**src/rtl/mips_pkg.sv**
```systemverilog
// Shared constants for the MIPS pipeline: control-word layout, ALUOp encodings
// and the ID/EX hazard state encoding.
package mips_pkg;

    localparam int unsigned CTRL_W  = 10;
    localparam int unsigned REG_W   = 5;
    localparam int unsigned ALUOP_W = 2;

    // Bit positions inside the 10-bit control word
    localparam int unsigned REGWRITE = 9;
    localparam int unsigned MEMREAD  = 8;
    localparam int unsigned MEMWRITE = 7;
    localparam int unsigned MEMTOREG = 6;
    localparam int unsigned ALUSRC   = 5;
    localparam int unsigned REGDST   = 4;
    localparam int unsigned BRANCH   = 3;
    localparam int unsigned JUMP     = 2;
    localparam int unsigned ALUOP    = 0;

    localparam logic [ALUOP_W-1:0] ALUOP_ADD   = 2'b00;
    localparam logic [ALUOP_W-1:0] ALUOP_SUB   = 2'b01;
    localparam logic [ALUOP_W-1:0] ALUOP_RTYPE = 2'b10;

    localparam logic [CTRL_W-1:0] BUBBLE_CTRL = '0;

    typedef enum logic {
        HZ_IDLE  = 1'b0,
        HZ_STALL = 1'b1
    } hz_state_e;

endpackage

```
**src/rtl/hazard_detect.sv**
```systemverilog
// Load-use hazard detection between the ID instruction and a load sitting in EX.
// Produces the PC / IF-ID write enables; a flush overrides the stall.
module hazard_detect
    import mips_pkg::*;
(
    input  logic             id_valid,
    input  logic [REG_W-1:0] id_rs,
    input  logic [REG_W-1:0] id_rt,
    input  logic             ex_valid,
    input  logic             ex_memread,
    input  logic [REG_W-1:0] ex_rt,
    input  logic             flush,
    output logic             lu_c,
    output logic             pc_write,
    output logic             if_id_write
);

    assign lu_c = id_valid && ex_valid && ex_memread && (ex_rt != '0)
               && ((ex_rt == id_rs) || (ex_rt == id_rt));

    assign pc_write    = !(lu_c && !flush);
    assign if_id_write = !(lu_c && !flush);

endmodule

```
**src/rtl/id_ex_stage.sv**
```systemverilog
// ID/EX pipeline register with write-back bypass, load-use bubble insertion,
// flush bubbles and a saturating stall-cycle counter.
module id_ex_stage
    import mips_pkg::*;
#(
    parameter int unsigned DW   = 32,
    parameter int unsigned CNTW = 16
) (
    input  logic              clk,
    input  logic              reset,
    input  logic              id_valid,
    input  logic [REG_W-1:0]  id_rs,
    input  logic [REG_W-1:0]  id_rt,
    input  logic [REG_W-1:0]  id_rd,
    input  logic [DW-1:0]     id_rdata1,
    input  logic [DW-1:0]     id_rdata2,
    input  logic [DW-1:0]     id_imm,
    input  logic [CTRL_W-1:0] id_ctrl,
    input  logic              wb_regwrite,
    input  logic [REG_W-1:0]  wb_w,
    input  logic [DW-1:0]     wb_wdata,
    input  logic              flush,
    output logic              ex_valid,
    output logic [REG_W-1:0]  ex_rs,
    output logic [REG_W-1:0]  ex_rt,
    output logic [REG_W-1:0]  ex_rd,
    output logic [DW-1:0]     ex_a,
    output logic [DW-1:0]     ex_b,
    output logic [DW-1:0]     ex_imm,
    output logic [CTRL_W-1:0] ex_ctrl,
    output logic              pc_write,
    output logic              if_id_write,
    output logic [CNTW-1:0]   stall_count
);

    logic          lu_c;
    logic          stall_c;
    logic          bubble_c;
    logic [DW-1:0] a_c;
    logic [DW-1:0] b_c;
    hz_state_e     state;
    hz_state_e     state_next;

    hazard_detect u_hazard (
        .id_valid    (id_valid),
        .id_rs       (id_rs),
        .id_rt       (id_rt),
        .ex_valid    (ex_valid),
        .ex_memread  (ex_ctrl[MEMREAD]),
        .ex_rt       (ex_rt),
        .flush       (flush),
        .lu_c        (lu_c),
        .pc_write    (pc_write),
        .if_id_write (if_id_write)
    );

    assign stall_c  = lu_c && !flush;
    assign bubble_c = flush || lu_c;

    // Same-cycle register-file write wins over the stale read data; r0 never bypasses
    always_comb begin
        a_c = id_rdata1;
        b_c = id_rdata2;
        if (wb_regwrite && (wb_w != '0) && (wb_w == id_rs)) a_c = wb_wdata;
        if (wb_regwrite && (wb_w != '0) && (wb_w == id_rt)) b_c = wb_wdata;
    end

    always_ff @(posedge clk) begin
        if (reset) state <= HZ_IDLE;
        else       state <= state_next;
    end

    // A stall is always exactly one cycle long
    always_comb begin
        state_next = state;
        case (state)
            HZ_IDLE:  if (stall_c) state_next = HZ_STALL;
            HZ_STALL: state_next = HZ_IDLE;
            default:  state_next = HZ_IDLE;
        endcase
    end

    always_ff @(posedge clk) begin
        if (reset || bubble_c) begin
            ex_valid <= 1'b0;
            ex_rs    <= '0;
            ex_rt    <= '0;
            ex_rd    <= '0;
            ex_a     <= '0;
            ex_b     <= '0;
            ex_imm   <= '0;
            ex_ctrl  <= BUBBLE_CTRL;
        end else begin
            ex_valid <= id_valid;
            ex_rs    <= id_rs;
            ex_rt    <= id_rt;
            ex_rd    <= id_rd;
            ex_a     <= a_c;
            ex_b     <= b_c;
            ex_imm   <= id_imm;
            ex_ctrl  <= id_ctrl;
        end
    end

    always_ff @(posedge clk) begin
        if (reset)                              stall_count <= '0;
        else if (stall_c && (stall_count != '1)) stall_count <= stall_count + CNTW'(1);
    end

endmodule

```
**config.mk**
```make
export PLATFORM = asap7
export DESIGN_NAME = id_ex_stage
export DESIGN_NICKNAME = d
export VERILOG_FILES = /design/src/rtl/mips_pkg.sv /design/src/rtl/hazard_detect.sv /design/src/rtl/id_ex_stage.sv
export SDC_FILE = /design/constraint.sdc
export NUM_CORES = 1
export LEC_CHECK = 0
export BUFFER_PORTS_ARGS = -buffer_cell BUFx2_ASAP7_75t_R
export CAP_MARGIN = 20
export CORE_MARGIN = 1
export CORE_UTILIZATION = 44
export CORNER = BC
export DETAILED_ROUTE_END_ITERATION = 8
export GPL_TIMING_DRIVEN = 0
export PLACE_DENSITY = 0.75
export SLEW_MARGIN = 5
export SYNTH_ARGS = -nofsm -noshare
export SYNTH_HDL_FRONTEND = slang
export SYNTH_SLANG_ARGS = --single-unit
```
**constraint.sdc**
```tcl
# times in ps, capacitances in fF
create_clock -name clk -period 230 [get_ports clk]
set_clock_uncertainty 15 [all_clocks]
set_input_delay 23 -clock clk [delete_from_list [all_inputs] [get_ports clk]]
set_output_delay 23 -clock clk [all_outputs]
set_load 0.5 [all_outputs]
```
=== After elaboration in Yosys (flattened, before gate mapping) ===
Cells that the tools add are included.

* Bits in registers: 138
* Input port bits: 163
* Output and inout port bits: 140
* Logic and storage cells: 33

* Add/sub/neg operators: 1
* Equal/unequal tests: 5
* Multiplexer cells: 2
* Reductions and logical operators: 16

{| class="wikitable"
|+ Operator list
! kind !! count
|-
| $mux 32 || 2
|-
| $eq 5x5->1 || 4
|-
| $add 16x1->16 const B || 1
|-
| $ne 16x16->1 const B || 1
|-
| $reduce_bool 5->1 || 2
|-
| $logic_and 1x1->1 || 9
|-
| $logic_or 1x1->1 || 3
|-
| $logic_not 1->1 || 2
|}

=== Logic depth before layout (Yosys ltp) ===
* Word-level depth: 6
* Depth in mapped cells: 7
* Gate-level depth less buffers: 5

=== Modules after synthesis ===
Synthesis repeated with hierarchy kept, for this count alone.

* Cell total of the unflattened synthesis: 631
* Area total of the unflattened synthesis: 80.700 um^2

{| class="wikitable"
|+ By module, submodules not included
! module !! instances !! cells an instance !! area an instance (um^2) !! seq. area each (um^2)
|-
| id_ex_stage || 1 || 612 || 77.755 || 40.241
|-
| hazard_detect || 1 || 19 || 2.945 || 0.000
|}

=== Worst setup path before layout ===
No wires, ideal clock.

* Path kind: reg2reg
* Start: register stall_count[1]
* End: register stall_count[14]
* Library setup time: 10.2 ps
* Arrival: 204.9 ps
* Data required time: 204.8 ps
* Setup slack: -0.1 ps
* Stages on the path, launching flop included: 7
* Buffers on the path: 1
* Clock period less this slack: 230.1 ps
* Path through: DFFHQNx1 > OR5x1 > OR3x1 > BUFx6f > OR2x2 > OR5x1 > OA211x2

* Longest elaborated chain between the ends: 2
* Elaborated cells on any way between the ends: 3
* Those cells by class: add/sub: 1; eq/ne: 1; reduce/logical: 1

{| class="wikitable"
|+ Ends and longest elaborated chain
! element !! RTL line !! text
|-
| start, declared || id_ex_stage.sv:33 || <nowiki>output logic [CNTW-1:0] stall_count</nowiki>
|-
| start signal, assigned || id_ex_stage.sv:107 || <nowiki>else if (stall_c && (stall_count != '1)) stall_count <= stall_count + CNTW'(1);</nowiki>
|-
| branches (longest 2 deep; another with $add 16x1->16) || -- ||
|}

Several ways; the timed one is not identified.
A chain may end at the register's enable or synchronous reset.

=== Worst setup path in the final report ===
* Start: register ex_rt[1]
* End: output port pc_write

* Longest elaborated chain between the ends: 5
* Elaborated cells on any way between the ends: 8
* Those cells by class: eq/ne: 2; reduce/logical: 6

{| class="wikitable"
|+ Ends and longest elaborated chain
! element !! RTL line !! text
|-
| start, declared || id_ex_stage.sv:25 || <nowiki>output logic [REG_W-1:0] ex_rt,</nowiki>
|-
| start signal, assigned || id_ex_stage.sv:96 || <nowiki>ex_rt <= id_rt;</nowiki>
|-
| $eq 5x5->1 / $reduce_bool 5->1 (equally long branches) || hazard_detect.sv:19, hazard_detect.sv:18 ||
|-
| $logic_or 1x1->1 / $logic_and 1x1->1 (equally long branches) || hazard_detect.sv:19, hazard_detect.sv:18 ||
|-
| $logic_and 1x1->1 (*) || hazard_detect.sv:19 || <nowiki>&& ((ex_rt == id_rs) || (ex_rt == id_rt));</nowiki>
|-
| $logic_and 1x1->1 (*) || hazard_detect.sv:21 || <nowiki>assign pc_write = !(lu_c && !flush);</nowiki>
|-
| $logic_not 1->1 (*) || hazard_detect.sv:21 ||
|-
| end, declared || id_ex_stage.sv:31 || <nowiki>output logic pc_write,</nowiki>
|}

Mark *: on every way between the ends. The rest lies on a longest branch, timed or not.

==> insert_results.sql <==
INSERT INTO impl_metrics (metric_group, metric, value, unit) VALUES
('global_routing', 'grt_pass1_wl', '4199', 'um'),
('floorplanning', 'floorplan.rows', '50', ''),
('drt', 'routed_wire_length_per_instance', '2.444', 'um'),
('placement', 'port_buffers', '301', ''),
('global_routing', 'grt_max_degree', '17', ''),
('pwr', 'total_leakage_power', '113.4', 'nW'),
('cells_and_area', 'final_cell_area', '163.8', 'um2'),
('synthesis', 'post_synth_num_cell_types', '30', ''),
('setup_path', 'setup.worst_path.end_class', 'primary output', ''),
('outcome', 'outcome', 'finished, violations left', ''),
('pwr', 'power_frac_clock', '42.6', '%'),
('synthesis', 'synth_top_area_share', '47.77', '%'),
('sta', 'max_slew.worst_pin.slew', '52.06', 'ps'),
('drt', 'drt_pass1_iterations', '4', ''),
('pwr', 'combPwrFrac', '21.1', '%'),
('min_path', 'min-delay-path-class', 'input pin to flip-flop', ''),
('clocking', 'master_cell_of_the_clock_root_buffer', 'BUFx4_ASAP7_75t_R', ''),
('setup_path', 'critPathMaxFanout', '4', ''),
('setup_path', 'element_type_at_the_critical_path_start', 'flip-flop', ''),
('pwr', 'intPower', '0.001988', 'W'),
('setup_path', 'worstSetupPathType', 'flip-flop to primary output', ''),
('setup_path', 'worst-r2r-cell-count', '9', ''),
('placement', 'dp_worst_setup_slack', '-16.98', 'ps'),
('global_routing', 'first_global_vias', '8296', ''),
('cells_and_area', 'syn_to_final_growth', '94.43', '%'),
('floorplanning', 'die-area', '250.8', 'um2'),
('min_path', 'timing.hold.worst_path_depth', '6', ''),
('clocking', 'worst_setup_hold_path_clk_slew', '15', 'ps'),
('cells_and_area', 'most-common-layout-cells', 'BUFx2_ASAP7_75t_R, INVx1_ASAP7_75t_R, DFFHQNx1_ASAP7_75t_R, AND2x4_ASAP7_75t_R, AO21x1_ASAP7_75t_R', ''),
('drt', 'post_drt_via_cell_ratio', '6.435', ''),
('sta', 'setup_viol', '129', ''),
('setup_path', 'cp_data_arrival_time', '244', 'ps'),
('sta', 'fin_crit', '281.9', 'ps'),
('cells_and_area', 'antenna-diode-count', '0', ''),
('synthesis', 'synth.yosys.warnings', '1', ''),
('floorplanning', 'top_level_ports', '303', ''),
('job', 'max-cap-violations', '0', ''),
('outcome', 'failed_checks', 'setup timing', ''),
('global_routing', 'grt_use_total', '13.51', '%'),
('drt', 'route.detailed.drc', '0', ''),
('drt', 'detailed_route_wl', '3915', 'um'),
('cells_and_area', 'layout.cells.most_common', 'BUFx2_ASAP7_75t_R', ''),
('sta', 'hold_slack', '5.706', 'ps'),
('pwr', 'net-switching-power', '0.0006405', 'W'),
('floorplanning', 'initial_core_util', '45.32', '%'),
('sta', 'hold_viol_final', '0', ''),
('floorplanning', 'chipWidth', '15.84', 'um'),
('clocking', 'cts_tree', 'done', ''),
('sta', 'grt_setup_unrepaired', 'yes', ''),
('cells_and_area', 'post_route_cells_drive_above_1_share', '69.04', '%'),
('placement', 'gp_congestion', '0.5723', ''),
('placement', 'number_of_placed_instances_taps_included', '1075', ''),
('pwr', 'vdd.ir_drop.worst', '7.365', 'mV'),
('placement', 'post_dp_cell_area', '109.1', 'um2'),
('clocking', 'cts_max_path_buffers', '2', ''),
('cells_and_area', 'layout.nets', '1652', ''),
('synthesis', 'ys_ff_latch', '138', ''),
('clocking', 'cts.htree.levels', '4', ''),
('sta', 'timing_max_transition_violations_final', '0', ''),
('sta', 'setup_ws', '-51.93', 'ps'),
('synthesis', 'synth.yosys.seq_area_share', '47.77', '%'),
('setup_path', 'critPathRequiredTime', '192', 'ps'),
('sta', 'period_share', '122.6', '%'),
('synthesis', 'postSynthNetCount', '837', ''),
('drt', 'via_count', '10309', ''),
('clocking', 'clock_sinks', '138', ''),
('clocking', 'clock_latency', '64', 'ps'),
('global_routing', 'grt_overflow_total', '0', ''),
('synthesis', 'post_synth_instance_area', '84.24', 'um2'),
('sta', 'maxClockFrequency', '3.547', 'GHz'),
('cells_and_area', 'layoutNonFillerInstCount', '1602', '');
## state kept, by name, indices dropped and copies added, names as in the netlist
| name | cells |
|---|---|
| stall_count | 16 |
| ex_imm | 32 |
| ex_a | 32 |
| ex_b | 32 |
| ex_rt | 5 |
| ex_rs | 5 |
| ex_ctrl | 10 |
| ex_valid | 1 |
| ex_rd | 5 |
## timing repair
action | in CTS | in global routing
setup buffers | 9 | 5
endpoints found under the hold margin | 133 | 122
endpoints found under the setup margin | 88 | 132
cloned | 10 | 5
pin swaps | 16 | 47
hold buffers | 226 | 240
resized for setup | 152 | 59
## power groups by stage
stage / logic (W) / registers (W) / clock network (W)
after floorplan: 0.000137 / 0.000975 / 0
after global placement: 0.000256 / 0.000976 / 0
after detailed placement: 0.000258 / 0.000977 / 0
after CTS: 0.000410 / 0.000950 / 0.00110
after global routing: 0.000568 / 0.000952 / 0.00115
final: 0.000556 / 0.000952 / 0.00112
## per-layer routing
metal	wire length, um	track usage [%]	vias up
M4	608	6.901	226
M7	0	0	-
M6	0	0	0
M3	2019	28.33	1173
M1	-	-	3726
M2	1053	25.27	5184
M5	234	5.403	0
## synthesized netlist by cell type
cell	count
AND4x1_ASAP7_75t_R	1
OR5x1_ASAP7_75t_R	7
AND5x1_ASAP7_75t_R	4
OR3x1_ASAP7_75t_R	7
OR4x1_ASAP7_75t_R	9
DFFHQNx1_ASAP7_75t_R	138
NAND2x1_ASAP7_75t_R	4
INVx1_ASAP7_75t_R	143
NOR3x2_ASAP7_75t_R	1
OR3x4_ASAP7_75t_R	1
AO21x1_ASAP7_75t_R	70
NOR2x1_ASAP7_75t_R	3
AOI211x1_ASAP7_75t_R	4
OA211x2_ASAP7_75t_R	8
NOR3x1_ASAP7_75t_R	3
XNOR2x2_ASAP7_75t_R	20
BUFx2_ASAP7_75t_R	29
AND2x2_ASAP7_75t_R	123
BUFx3_ASAP7_75t_R	8
OAI21x1_ASAP7_75t_R	3
AND3x1_ASAP7_75t_R	67
OA21x2_ASAP7_75t_R	4
OR3x2_ASAP7_75t_R	1
OR2x2_ASAP7_75t_R	5
AND3x2_ASAP7_75t_R	2
AO31x2_ASAP7_75t_R	2
AOI21x1_ASAP7_75t_R	4
OA31x2_ASAP7_75t_R	1
BUFx6f_ASAP7_75t_R	1
BUFx4f_ASAP7_75t_R	1
## layout make-up
class                           instances  area [um2]
Clock inverter                          7       1.108
Fill cell                             507       22.10
Timing Repair Buffer                  796       61.08
Inverter                              143       6.255
Tap cell                              100       2.916
Multi-Input combinational cell        354       41.26
Sequential cell                       138       40.26
Clock buffer                           25       5.497
Buffer                                 39       5.424
## final timing paths
kind	slack (ps)	start	endpoint
worst max-delay path	-52	ex_rt[1]$_SDFF_PP0_	pc_write
worst min-delay path	6	wb_wdata[11]	ex_b[11]$_SDFF_PP0_
worst max register to register	-42	ex_rt[1]$_SDFF_PP0_	ex_a[2]$_SDFF_PP0_
worst min register to register	25	stall_count[15]$_SDFFE_PP0P_	stall_count[15]$_SDFFE_PP0P_
## stage by stage
step	TNS [ps]	total power, W	utilization [%]
2_1_floorplan	0	0.001113	-
4_1_cts	-1820	0.002463	76.40
3_5_place_dp	-1178	0.001235	58.69
5_1_grt	-4700	0.002667	88.11
3_3_place_gp	-1209	0.001232	58.69
6_report	-4380	0.002628	88.11
## worst max-delay path: stages (launching register included)
cell and delay (ps):
DFFHQNx1_ASAP7_75t_R 50, XNOR2x2_ASAP7_75t_R 28, OR5x1_ASAP7_75t_R 35, AO21x2_ASAP7_75t_R 21, OR2x2_ASAP7_75t_R 19, BUFx3_ASAP7_75t_R 14
BUFx3_ASAP7_75t_R 12
## logic make-up (layout without fill, tap and decap cells)
| family | count (synthesis) | count (layout) | synth area share, % |
|---|---|---|---|
| flops | 138 | 138 | 47.77 |
| simple gates | 238 | 238 | 25.87 |
| compound gates | 96 | 96 | 11.47 |
| buf+inv | 182 | 1010 | 11.08 |
| xor+xnor | 20 | 20 | 3.808 |
(Power assumes the default switching activity.)
